--- config.mk ---
export PLATFORM = asap7
export DESIGN_NAME = syn_gpu_mulberry_arb
export DESIGN_NICKNAME = d
export VERILOG_FILES = /design/src/rtl/syn_gpu_mulberry_arb.sv
export SDC_FILE = /design/constraint.sdc
export NUM_CORES = 1
export LEC_CHECK = 0
export BUFFER_PORTS_ARGS = -buffer_cell BUFx2_ASAP7_75t_R
export CORE_MARGIN = 1
export CORE_UTILIZATION = 40
export CORNER = BC
export DETAILED_ROUTE_END_ITERATION = 12
export PLACE_DENSITY = 0.63
export SYNTH_ARGS = -nofsm -noshare
export SYNTH_HDL_FRONTEND = slang
export SYNTH_SLANG_ARGS = --single-unit
--- constraint.sdc ---
# times in ps, capacitances in fF
create_clock -name clk_ir -period 370 [get_ports clk_ir]
set_input_delay 18.5 -clock clk_ir [delete_from_list [all_inputs] [get_ports clk_ir]]
set_output_delay 18.5 -clock clk_ir [all_outputs]
set_load 1 [all_outputs]
--- src/rtl/syn_gpu_mulberry_arb.sv ---
// Mulberry bus crossbar arbiter: per-slave round-robin issue, MID-routed registered responses.
// Latency 1 cycle request->slv_req and response->mst_rsp_vld; slv_req held until slv_rdy. Optional macro: SYN_GPU_MULBERRY_TMO_EN.
module syn_gpu_mulberry_arb #(
  parameter int P_NUM_MASTERS = 3,
  parameter int P_NUM_SLAVES  = 3,
  parameter int P_DATA_W      = 32,
  parameter int P_TMO_CYCLES  = 255
) (
  input  logic                              clk_ir,
  input  logic                              rst_il,
  input  logic [P_NUM_MASTERS-1:0]          mst_req,
  input  logic [2*P_NUM_MASTERS-1:0]        mst_sid,
  input  logic [P_DATA_W*P_NUM_MASTERS-1:0] mst_data,
  output logic [P_NUM_MASTERS-1:0]          mst_gnt,
  output logic [P_NUM_MASTERS-1:0]          mst_rsp_vld,
  output logic [P_DATA_W*P_NUM_MASTERS-1:0] mst_rsp_data,
  output logic [P_NUM_MASTERS-1:0]          mst_rsp_err,
  output logic [P_NUM_SLAVES-1:0]           slv_req,
  output logic [2*P_NUM_SLAVES-1:0]         slv_mid,
  output logic [P_DATA_W*P_NUM_SLAVES-1:0]  slv_data,
  input  logic [P_NUM_SLAVES-1:0]           slv_rdy,
  input  logic [P_NUM_SLAVES-1:0]           slv_rsp_vld,
  input  logic [2*P_NUM_SLAVES-1:0]         slv_rsp_mid,
  input  logic [P_DATA_W*P_NUM_SLAVES-1:0]  slv_rsp_data
);
  localparam int LP_NM = P_NUM_MASTERS;
  localparam int LP_NS = P_NUM_SLAVES;
  localparam logic [3:0] LP_SID_LEGAL = 4'((1 << (LP_NS + 1)) - 2);

  if (P_TMO_CYCLES < 1 || P_TMO_CYCLES > 255 || LP_NM > 3 || LP_NS > 3) begin : g_cfg_err
    $error("syn_gpu_mulberry_arb: unsupported parameter set");
  end

  typedef enum logic [1:0] {M_IDLE = 2'd0, M_WAIT_SLV = 2'd1, M_WAIT_RSP = 2'd2} mst_st_t;
  typedef enum logic {S_IDLE = 1'b0, S_ISSUE = 1'b1} slv_st_t;

  mst_st_t             r_mst_st   [LP_NM];
  logic [LP_NM-1:0]    r_mst_gnt;
  logic [LP_NM-1:0]    r_rsp_vld;
  logic [LP_NM-1:0]    r_rsp_err;
  logic [P_DATA_W-1:0] r_rsp_data [LP_NM];
  slv_st_t             r_slv_st   [LP_NS];
  logic [LP_NS-1:0]    r_slv_req;
  logic [1:0]          r_slv_mid  [LP_NS];
  logic [P_DATA_W-1:0] r_slv_data [LP_NS];
  logic [1:0]          r_rr_ptr   [LP_NS];
`ifdef SYN_GPU_MULBERRY_TMO_EN
  localparam logic [7:0] LP_TMO_LAST = 8'(P_TMO_CYCLES - 1);
  logic [7:0]          r_tmo_cnt  [LP_NM];
`endif

  logic [LP_NM-1:0]    w_elig, w_ill, w_cap, w_gnt_nxt, w_rsp_hit;
  logic [P_DATA_W-1:0] w_rsp_dat  [LP_NM];
  logic [LP_NS-1:0]    w_win_vld;
  logic [1:0]          w_win_idx  [LP_NS];

  // The grant cycle is the last cycle a master may still hold mst_req, so it is not eligible then.
  always_comb begin
    for (int i = 0; i < LP_NM; i++) begin
      w_elig[i] = (r_mst_st[i] == M_IDLE) && mst_req[i] && !r_mst_gnt[i];
      w_ill[i]  = w_elig[i] && !LP_SID_LEGAL[mst_sid[2*i +: 2]];
    end
  end

  always_comb begin
    int   m;
    logic found;
    m     = 0;
    found = 1'b0;
    for (int j = 0; j < LP_NS; j++) begin
      w_win_vld[j] = 1'b0;
      w_win_idx[j] = 2'd0;
      found        = 1'b0;
      for (int k = 0; k < LP_NM; k++) begin
        m = (int'(r_rr_ptr[j]) + k) % LP_NM;
        if (r_slv_st[j] == S_IDLE && !found && w_elig[m] && mst_sid[2*m +: 2] == 2'(j + 1)) begin
          found        = 1'b1;
          w_win_vld[j] = 1'b1;
          w_win_idx[j] = 2'(m);
        end
      end
    end
  end

  always_comb begin
    for (int i = 0; i < LP_NM; i++) begin
      w_cap[i]     = 1'b0;
      w_gnt_nxt[i] = 1'b0;
      for (int j = 0; j < LP_NS; j++) begin
        if (w_win_vld[j] && w_win_idx[j] == 2'(i))
          w_cap[i] = 1'b1;
        if (r_slv_st[j] == S_ISSUE && slv_rdy[j] && r_slv_mid[j] == 2'(i + 1))
          w_gnt_nxt[i] = 1'b1;
      end
    end
  end

  // Lowest responding slave claims the master; a zero-wait slave may answer in its accept cycle.
  always_comb begin
    logic found;
    found = 1'b0;
    for (int i = 0; i < LP_NM; i++) begin
      w_rsp_hit[i] = 1'b0;
      w_rsp_dat[i] = '0;
      found        = 1'b0;
      for (int j = 0; j < LP_NS; j++) begin
        if (!found && slv_rsp_vld[j] && slv_rsp_mid[2*j +: 2] == 2'(i + 1)) begin
          found        = 1'b1;
          w_rsp_hit[i] = (r_mst_st[i] == M_WAIT_RSP) || (r_mst_st[i] == M_WAIT_SLV && w_gnt_nxt[i]);
          w_rsp_dat[i] = slv_rsp_data[P_DATA_W*j +: P_DATA_W];
        end
      end
    end
  end

  always_ff @(posedge clk_ir or negedge rst_il) begin
    if (!rst_il) begin
      r_mst_gnt <= '0;
      r_rsp_vld <= '0;
      r_rsp_err <= '0;
      for (int i = 0; i < LP_NM; i++) begin
        r_mst_st[i]   <= M_IDLE;
        r_rsp_data[i] <= '0;
`ifdef SYN_GPU_MULBERRY_TMO_EN
        r_tmo_cnt[i]  <= 8'd0;
`endif
      end
    end else begin
      for (int i = 0; i < LP_NM; i++) begin
        r_mst_gnt[i]  <= w_gnt_nxt[i] || w_ill[i];
        r_rsp_vld[i]  <= 1'b0;
        r_rsp_err[i]  <= 1'b0;
        r_rsp_data[i] <= '0;
        case (r_mst_st[i])
          M_IDLE: begin
            if (w_ill[i]) begin
              r_rsp_vld[i] <= 1'b1;
              r_rsp_err[i] <= 1'b1;
            end else if (w_cap[i]) begin
              r_mst_st[i] <= M_WAIT_SLV;
            end
          end
          M_WAIT_SLV: begin
            if (w_gnt_nxt[i]) begin
              if (w_rsp_hit[i]) begin
                r_rsp_vld[i]  <= 1'b1;
                r_rsp_data[i] <= w_rsp_dat[i];
                r_mst_st[i]   <= M_IDLE;
              end else begin
                r_mst_st[i]   <= M_WAIT_RSP;
              end
`ifdef SYN_GPU_MULBERRY_TMO_EN
              r_tmo_cnt[i] <= 8'd0;
`endif
            end
          end
          M_WAIT_RSP: begin
            if (w_rsp_hit[i]) begin
              r_rsp_vld[i]  <= 1'b1;
              r_rsp_data[i] <= w_rsp_dat[i];
              r_mst_st[i]   <= M_IDLE;
            end
`ifdef SYN_GPU_MULBERRY_TMO_EN
            else if (r_tmo_cnt[i] == LP_TMO_LAST) begin
              r_rsp_vld[i] <= 1'b1;
              r_rsp_err[i] <= 1'b1;
              r_mst_st[i]  <= M_IDLE;
            end else begin
              r_tmo_cnt[i] <= r_tmo_cnt[i] + 8'd1;
            end
`endif
          end
          default: r_mst_st[i] <= M_IDLE;
        endcase
      end
    end
  end

  always_ff @(posedge clk_ir or negedge rst_il) begin
    if (!rst_il) begin
      r_slv_req <= '0;
      for (int j = 0; j < LP_NS; j++) begin
        r_slv_st[j]   <= S_IDLE;
        r_slv_mid[j]  <= 2'd0;
        r_slv_data[j] <= '0;
        r_rr_ptr[j]   <= 2'd0;
      end
    end else begin
      for (int j = 0; j < LP_NS; j++) begin
        case (r_slv_st[j])
          S_IDLE: begin
            if (w_win_vld[j]) begin
              r_slv_st[j]   <= S_ISSUE;
              r_slv_req[j]  <= 1'b1;
              r_slv_mid[j]  <= w_win_idx[j] + 2'd1;
              r_slv_data[j] <= mst_data[P_DATA_W*int'(w_win_idx[j]) +: P_DATA_W];
            end
          end
          S_ISSUE: begin
            if (slv_rdy[j]) begin
              r_slv_st[j]   <= S_IDLE;
              r_slv_req[j]  <= 1'b0;
              r_slv_mid[j]  <= 2'd0;
              r_slv_data[j] <= '0;
              // mid already equals winner+1; wrap past the last master
              r_rr_ptr[j]   <= (int'(r_slv_mid[j]) >= LP_NM) ? 2'd0 : r_slv_mid[j];
            end
          end
          default: r_slv_st[j] <= S_IDLE;
        endcase
      end
    end
  end

  assign mst_gnt     = r_mst_gnt;
  assign mst_rsp_vld = r_rsp_vld;
  assign mst_rsp_err = r_rsp_err;
  assign slv_req     = r_slv_req;

  for (genvar gi = 0; gi < LP_NM; gi++) begin : g_mst_out
    assign mst_rsp_data[P_DATA_W*gi +: P_DATA_W] = r_rsp_data[gi];
  end
  for (genvar gj = 0; gj < LP_NS; gj++) begin : g_slv_out
    assign slv_mid[2*gj +: 2]             = r_slv_mid[gj];
    assign slv_data[P_DATA_W*gj +: P_DATA_W] = r_slv_data[gj];
  end

endmodule

==> results.md, run 1 <==
- Wire length of the first global-routing pass: 9.85 mm
- Total CTS buffers: 14
- Num ports: roughly 430
- Final nets: ~2,600
- Chip width: ~24 um
- Setup Skew: between 6 and 7 ps
- Total power draw: about 5 mW
- Number of instances in the synthesized netlist: around 1,300
- Transition at the pin with the smallest max-transition slack: 185 ps
- Area growth from synthesis to final layout: 44.5%
- Cell count after placement: around 2,000
- Finished Layout Cells: between 2,000 and 3,000
- Highest clock rate: 2830 MHz
- Grt ovf: 0
- Via count normalized by instance count: 7.46
- Fraction of power consumed by combinational cells: about 60%
- Max-slew violation total from the final report: 0
- Type of the worst setup path: reg -> reg
- Clock H-tree levels: 1
- Reported net switching power: 1.86 mW
- Largest vdd supply drop: approximately 0.013 V
- Via count of the first global-routing pass: approximately 17,000
- FFs w/ async S/R, synth: 100%
- Sw Ratio: between 30% and 40%
- Clock sink count: roughly 230
- Status: finished with violations
- Half-perimeter wire length of the detailed placement result: about 4.5 mm
- Internal Pwr Total: 3.10 mW
- Largest net degree at the start of global routing: 65
- Violations in the final reports: negative hold slack
- Overall routed net length: between 6 and 7 mm
- Total number of vias: approximately 19,000
- Kind of capture point of the worst setup path: flip-flop
- Worst slack after detailed placement: ~37 ps
- Power density of the placed cells: around 18,000 mW/mm2
- Worst Path Max Fanout: 33
- Count of inserted antenna diode cells: 0
- LEAKAGE: between 100 and 150 nW
- Number of maximum-capacitance violations: 0
- Rows: 80
- Final critical-path setup slack: ~17 ps
- Average detailed-routed wire length per instance: ~2.6 um
- Synthesized area per cell: around 0.14 um2
- Starting density of the core: 40.3%
- All-Layer GR Usage: ~14%
- Total Neg Setup Slack: 0 ps
- Final cycle utilization of the critical path: between 90% and 100%
- Sequential element share of the synthesized area: 45.1%
- Core region area: 469 um2
- Hold crit path type: in -> reg
- Simple-Gate Fraction of Synth Area: 12.4%
- Number of register bits inferred by synthesis: around 230
- Dominant register cell in the synthesized netlist: DFFASRHQNx1
- Hold slack: -0.817 ps
- Sequential share of power: 24.8%
- Parity-gate share of the synthesized area counting xor and xnor cells: less than 1%
- Post-CTS clock slew at the launch and capture registers of the worst setup and hold paths: about 17 ps
- Crit path time final: about 350 ps
- TritonCTS clock tree: built
- Y dimension of the die: 23.7 um
- Maximum clock insertion buffer count: 3
- Number of DRC violations after detailed routing: 0
- Compound-gate portion of the synthesized area: a little under a third
- Signal arrival time at the worst endpoint: between 400 and 500 ps
- TritonRoute pass-1 iters: 4
- Distinct cell type count after synthesis: slightly above 40
- Combinational family with the most area after synthesis: compound AO/OA/AOI/OAI gates
- Adder-cell share of the synthesized area: 0%
- Worst-Skew Late Latency: between 60 and 70 ps
- Gpl congestion: between 0.5 and 0.6
- Count of warnings emitted by yosys: 1
- Clock power share: between 10% and 20%
- Initial drt markers: 639
- Type of origin of the critical path: flip-flop
- Full die area: ~560 um2
- Final setup violation count: 0
- Remaining antenna violation count after routing: 0
- Summed instance area of the synthesized netlist: 189 um2
- Max_slew headroom: a little over two fifths
- CTS Root Cell: BUFx8
- Share of post-route cells with drive strength above 1: between 50% and 60%
- Number of failing hold endpoints at the final stage: 1
- Setup repair after global routing missed its margin: no
- Worst path required time: roughly 430 ps
- Filler instances: roughly 2,500
- Number of input and output port buffers inserted: approximately 420
==> power by group through the flow <==
| stage | Combinational [mW] | Clock, mW | Sequential [mW] |
|---|---|---|---|
| 2_1_floorplan | 1.91 | 0 | 1.21 |
| 3_5_place_dp | 2.47 | 0 | 1.25 |
| 5_1_grt | 3.10 | 0.763 | 1.24 |
| 6_report | 2.99 | 0.739 | 1.23 |
| 3_3_place_gp | 2.45 | 0 | 1.25 |
| 4_1_cts | 2.92 | 0.739 | 1.23 |
==> worst paths after layout <==
check	startpoint	slack [ps]	end	cells after the start
worst max-delay path	r_rr_ptr[0]	17	slv_data[71]	10
worst min-delay path	mst_data[8]	-0.8	slv_data[8]	4
worst max register to register	r_rr_ptr[0]	17	slv_data[71]	10
worst min register to register	r_rr_ptr[3]	45	r_rr_ptr[3]	1
max in group asynchronous	rst_il	303	r_rr_ptr[5]	5
min in group asynchronous	rst_il	11	slv_data[70]	5
==> registers in the layout, indices dropped and copies added (netlist names) <==
name and count:
mst_gnt 3, mst_rsp_data 96, mst_rsp_err 3, mst_rsp_vld 3, r_mst_st 6, r_rr_ptr 6
r_slv_st 3, slv_data 96, slv_mid 6, slv_req 3
==> Yosys cell counts (3+ instances only) <==
| master | count | area, um2 |
|---|---|---|
| AND2x2 | 124 | 10.8 |
| AND3x1 | 26 | 2.27 |
| AND4x1 | 11 | 1.12 |
| AND5x1 | 6 | 0.700 |
| AO21x1 | 123 | 10.8 |
| AO221x1 | 101 | 14.7 |
| AO222x2 | 89 | 15.6 |
| AO32x1 | 9 | 1.05 |
| AOI211x1 | 3 | 0.525 |
| AOI21x1 | 3 | 0.350 |
| AOI221x1 | 3 | 0.612 |
| BUFx2 | 94 | 6.85 |
| BUFx3 | 6 | 0.525 |
| BUFx4f | 5 | 0.583 |
| BUFx6f | 3 | 0.437 |
| DFFASRHQNx1 | 225 | 85.3 |
| INVx1 | 256 | 11.2 |
| NAND2x1 | 27 | 2.36 |
| NOR2x1 | 10 | 0.875 |
| OA211x2 | 107 | 12.5 |
| OA21x2 | 12 | 1.22 |
| OAI21x1 | 15 | 1.75 |
| OR2x2 | 11 | 0.962 |
| OR3x1 | 29 | 2.54 |
| OR4x1 | 7 | 0.714 |
==> per-layer routing <==
layer | wire length (um) | track usage, % | up-vias
M4 | 1160 | 5.68 | 272
M5 | 317 | 3.60 | 0
M2 | 2040 | 30.0 | 10400
M1 | - | - | 6816
M6 | 0 | 0 | 0
M7 | 0 | 0 | -
M3 | 3250 | 28.2 | 1947
==> cells in the final DEF (no fill, tap or decap), types with 3 or more instances in the layout <==
cell | synthesis | layout
AND2x2 | 124 | 124
AND3x1 | 26 | 26
AND4x1 | 11 | 11
AND5x1 | 6 | 6
AO21x1 | 123 | 123
AO221x1 | 101 | 101
AO222x2 | 89 | 89
AO32x1 | 9 | 9
AOI211x1 | 3 | 3
AOI21x1 | 3 | 3
AOI221x1 | 3 | 3
BUFx16f | 0 | 12
BUFx2 | 94 | 943
BUFx3 | 6 | 24
BUFx6f | 3 | 11
BUFx8 | 0 | 6
DFFASRHQNx1 | 225 | 225
INVx1 | 256 | 256
NAND2x1 | 27 | 27
NOR2x1 | 10 | 10
OA211x2 | 107 | 107
OA21x2 | 12 | 12
OAI21x1 | 15 | 15
OR2x2 | 11 | 11
OR3x1 | 29 | 29
OR4x1 | 7 | 7
TIEHIx1 | 1 | 225
==> metrics by stage <==
step | utilization (%) | area [um2]
after global routing | 58.3 | 273
after detailed placement | 49.0 | 230
after CTS | 56.7 | 266
final | 58.3 | 273
after global placement | 49.0 | 230
after floorplan | - | 199
==> what timing repair did <==
item | in CTS | in global routing
hold buffers | 418 | 101
gates resized for setup | 0 | 0
endpoints found under the hold margin | 264 | 56
setup buffers | 0 | 0
==> cell families (layout without fill, tap and decap cells) <==
family | count (synthesis) | in the layout
simple gates | 259 | 259
xor+xnor | 1 | 1
other cells | 1 | 225
flops | 225 | 225
compound gates | 473 | 473
buf+inv | 365 | 1259
==> final cells by class <==
type	count	area (um2)	share of cell area, %
Sequential cell	225	85.3	31.2
Multi-Input combinational cell	733	84.1	30.8
Timing Repair Buffer	978	72.5	26.5
Inverter	257	11.3	4.12
Tie cell	225	9.84	3.60
Clock buffer	20	5.21	1.91
Tap cell	160	4.67	1.71
Clock inverter	4	0.321	0.117
==> critical path: stages, from the launching register on <==
cell         delay [ps]
DFFASRHQNx1          71
INVx2                19
OA211x2              31
OR3x1                21
OR4x1                31
OA211x2              27
OA21x2               49
AND2x2               30
AO21x1               16
AO222x2              29
BUFx2                14
(Power assumes the default switching activity.)
==> run 2: changes to the inputs <==
--- a/config.mk
+++ b/config.mk
@@ -6,9 +6,10 @@
 export NUM_CORES = 1
 export LEC_CHECK = 0
 export BUFFER_PORTS_ARGS = -buffer_cell BUFx2_ASAP7_75t_R
-export CORE_MARGIN = 1
+export CORE_MARGIN = 2.5
 export CORE_UTILIZATION = 40
 export CORNER = BC
+export CTS_BUF_LIST = BUFx4_ASAP7_75t_R
 export DETAILED_ROUTE_END_ITERATION = 12
 export PLACE_DENSITY = 0.63
 export SYNTH_ARGS = -nofsm -noshare
==> results.md, run 2 (synthesized netlist as in run 1, its figures left out) <==
- Number of maximum-capacitance violations: 0
- Full die area: slightly above 700 um2
- Clock sink count: 225
- Maximum clock insertion buffer count: 3
- Gpl congestion: approximately 0.6
- Worst R2R End: slv_data[40]
- Finished Layout Cells: 2,896
- Setup repair after global routing missed its margin: no
- Via count normalized by instance count: ~7.3
- Average detailed-routed wire length per instance: approximately 2.7 um
- Number of DRC violations after detailed routing: 0
- Count of inserted antenna diode cells: 0
- Number of failing hold endpoints at the final stage: 0
- Y dimension of the die: approximately 27 um
- Wire length of the first global-routing pass: approximately 10 mm
- Final setup violation count: 0
- GR Layer Usage M2: 23.6%
- Highest-count cells in the layout ignoring fill and taps: BUFx2, INVx1, DFFASRHQNx1, TIEHIx1, AND2x2
- Worst setup path endpoint: slv_data[40]
- Crit path time final: 361 ps
- Total CTS buffers: 41
- Grt ovf: 0
- Count of buffers added by post-CTS timing repair for setup: 0
- Via count of the first global-routing pass: between 15,000 and 20,000
- Number of resized instances in the post-cts repair step: 0
- Setup Skew: between 6 and 7 ps
- Signal arrival time at the worst endpoint: roughly 430 ps
- Busiest metal layer after global routing: M2
- Max-slew violation total from the final report: 0
- Highest clock rate: ~2800 MHz
- Initial drt markers: approximately 660
- Final critical-path setup slack: ~8.6 ps
- LEAKAGE: between 150 and 200 nW
- Share of post-route cells with drive strength above 1: between 60% and 70%
- Total Neg Setup Slack: 0 ps
- Max_slew headroom: 38.1%
- Worst Path Max Fanout: 33
- Overall routed net length: 7.89 mm
- Area growth from synthesis to final layout: 54.8%
- Starting density of the core: 40.9%
- Type of the worst setup path: reg -> reg
- Power density of the placed cells: approximately 18,000 mW/mm2
- CTS Root Cell: BUFx4
- Most common cell after layout, fill and taps aside: BUFx2
- Worst path required time: 437 ps
- M3 demand-to-capacity share in global routing: between 20 and 25%
- Status: finished clean
- Half-perimeter wire length of the detailed placement result: around 5.2 mm
- TritonRoute pass-1 iters: 5
- Cell count after placement: 2,063
- Worst-Skew Late Latency: about 75 ps
- Total number of vias: 21,300
- Chip width: about 27 um
- Transition at the pin with the smallest max-transition slack: slightly below 200 ps
- Largest vdd supply drop: 0.0105 V
- Number of input and output port buffers inserted: 424
- Startpoint of the worst register-to-register path: r_mst_st[2]
- All-Layer GR Usage: 11.8%
- Timing startpoint of the critical path: r_mst_st[2]
- Type of origin of the critical path: flip-flop
- Kind of capture point of the worst setup path: flip-flop
- Worst slack after detailed placement: approximately 38 ps
- Clock H-tree levels: 2
- M4 track utilization from global routing: 8.51%
- Total power draw: 5.19 mW
- Largest net degree at the start of global routing: slightly above 80
- Hold crit path type: in -> async
- Register-to-register setup slack: 9 ps
- Final cycle utilization of the critical path: 97.7%
- Post-CTS clock slew at the launch and capture registers of the worst setup and hold paths: ~13 ps
- Num ports: 425
- Reg2Reg Depth: 11
- Filler instances: roughly 2,300
- Remaining antenna violation count after routing: 0
- TritonCTS clock tree: built
- Final nets: 2,930
- Core region area: roughly 460 um2
- Rows: 79
[run 2: changes by cell type in the layout (fill, tap and decap cells not counted), moves of 2 or more]
cell	delta
INVx2	+4
BUFx2	+247
BUFx8	-6
INVx4	-2
BUFx4	+61
BUFx3	+7
BUFx16f	-12
[run 2: worst min path at each step]
stage | slack, ps | to | depth (start not counted) | from
floorplan | 2 | mst_gnt[0] | 0 | rst_il
global placement | 29 | r_slv_st[0] | 2 | slv_rdy[2]
detailed placement | 29 | r_slv_st[0] | 2 | slv_rdy[2]
CTS | -37 | mst_rsp_data[24] | 2 | slv_rsp_data[24]
global route | -1 | slv_data[22] | 4 | rst_il
finish | 2 | slv_data[22] | 4 | rst_il
[run 2: per-stage QoR]
stage	utilization (%)	area, um2	hold slack, ps
6_report	63.4	293	1.81
5_1_grt	63.4	293	-0.969
2_1_floorplan	-	199	1.60
3_5_place_dp	49.8	230	28.8
4_1_cts	58.0	268	-36.7
3_3_place_gp	49.8	230	28.9
[run 2: layout make-up]
cell class,count,area [um2],share of cell area [%]
Clock buffer,61,6.23,2.13
Clock inverter,5,0.306,0.105
Inverter,257,11.3,3.85
Multi-Input combinational cell,733,84.1,28.7
Sequential cell,225,85.3,29.1
Tap cell,158,4.61,1.57
Tie cell,225,9.84,3.36
Timing Repair Buffer,1232,91.0,31.1
[run 2: per-layer routing]
layer / wire length, um / vias to the layer above
M5: 468 / 6
M3: 3500 / 2359
M6: 7 / 0
M4: 1690 / 389
M1: - / 7393
M7: 0 / -
M2: 2230 / 11100
[run 2: power breakdown]
part	switching (mW)	internal (mW)	leakage [nW]	total, mW
registers	0.123	1.11	24.0	1.23
logic	1.47	1.75	123	3.22
clock network	0.350	0.392	4.82	0.742
total	1.95	3.25	152	5.19
[run 2: worst max-delay path, stage by stage (launching register included)]
cell and delay, ps:
DFFASRHQNx1 50, AND4x1 46, AND4x1 32, OA31x2 25, NAND2x1 10, AOI21x1 16, NOR3x1 16, OR2x2 23
BUFx3 25, AO222x2 50, BUFx2 14, BUFx2 12
[run 2: timing repair]
item | CTS | global route
hold buffers | 429 | 338
setup endpoints to repair | 0 | 0
hold endpoints to repair | 296 | 274
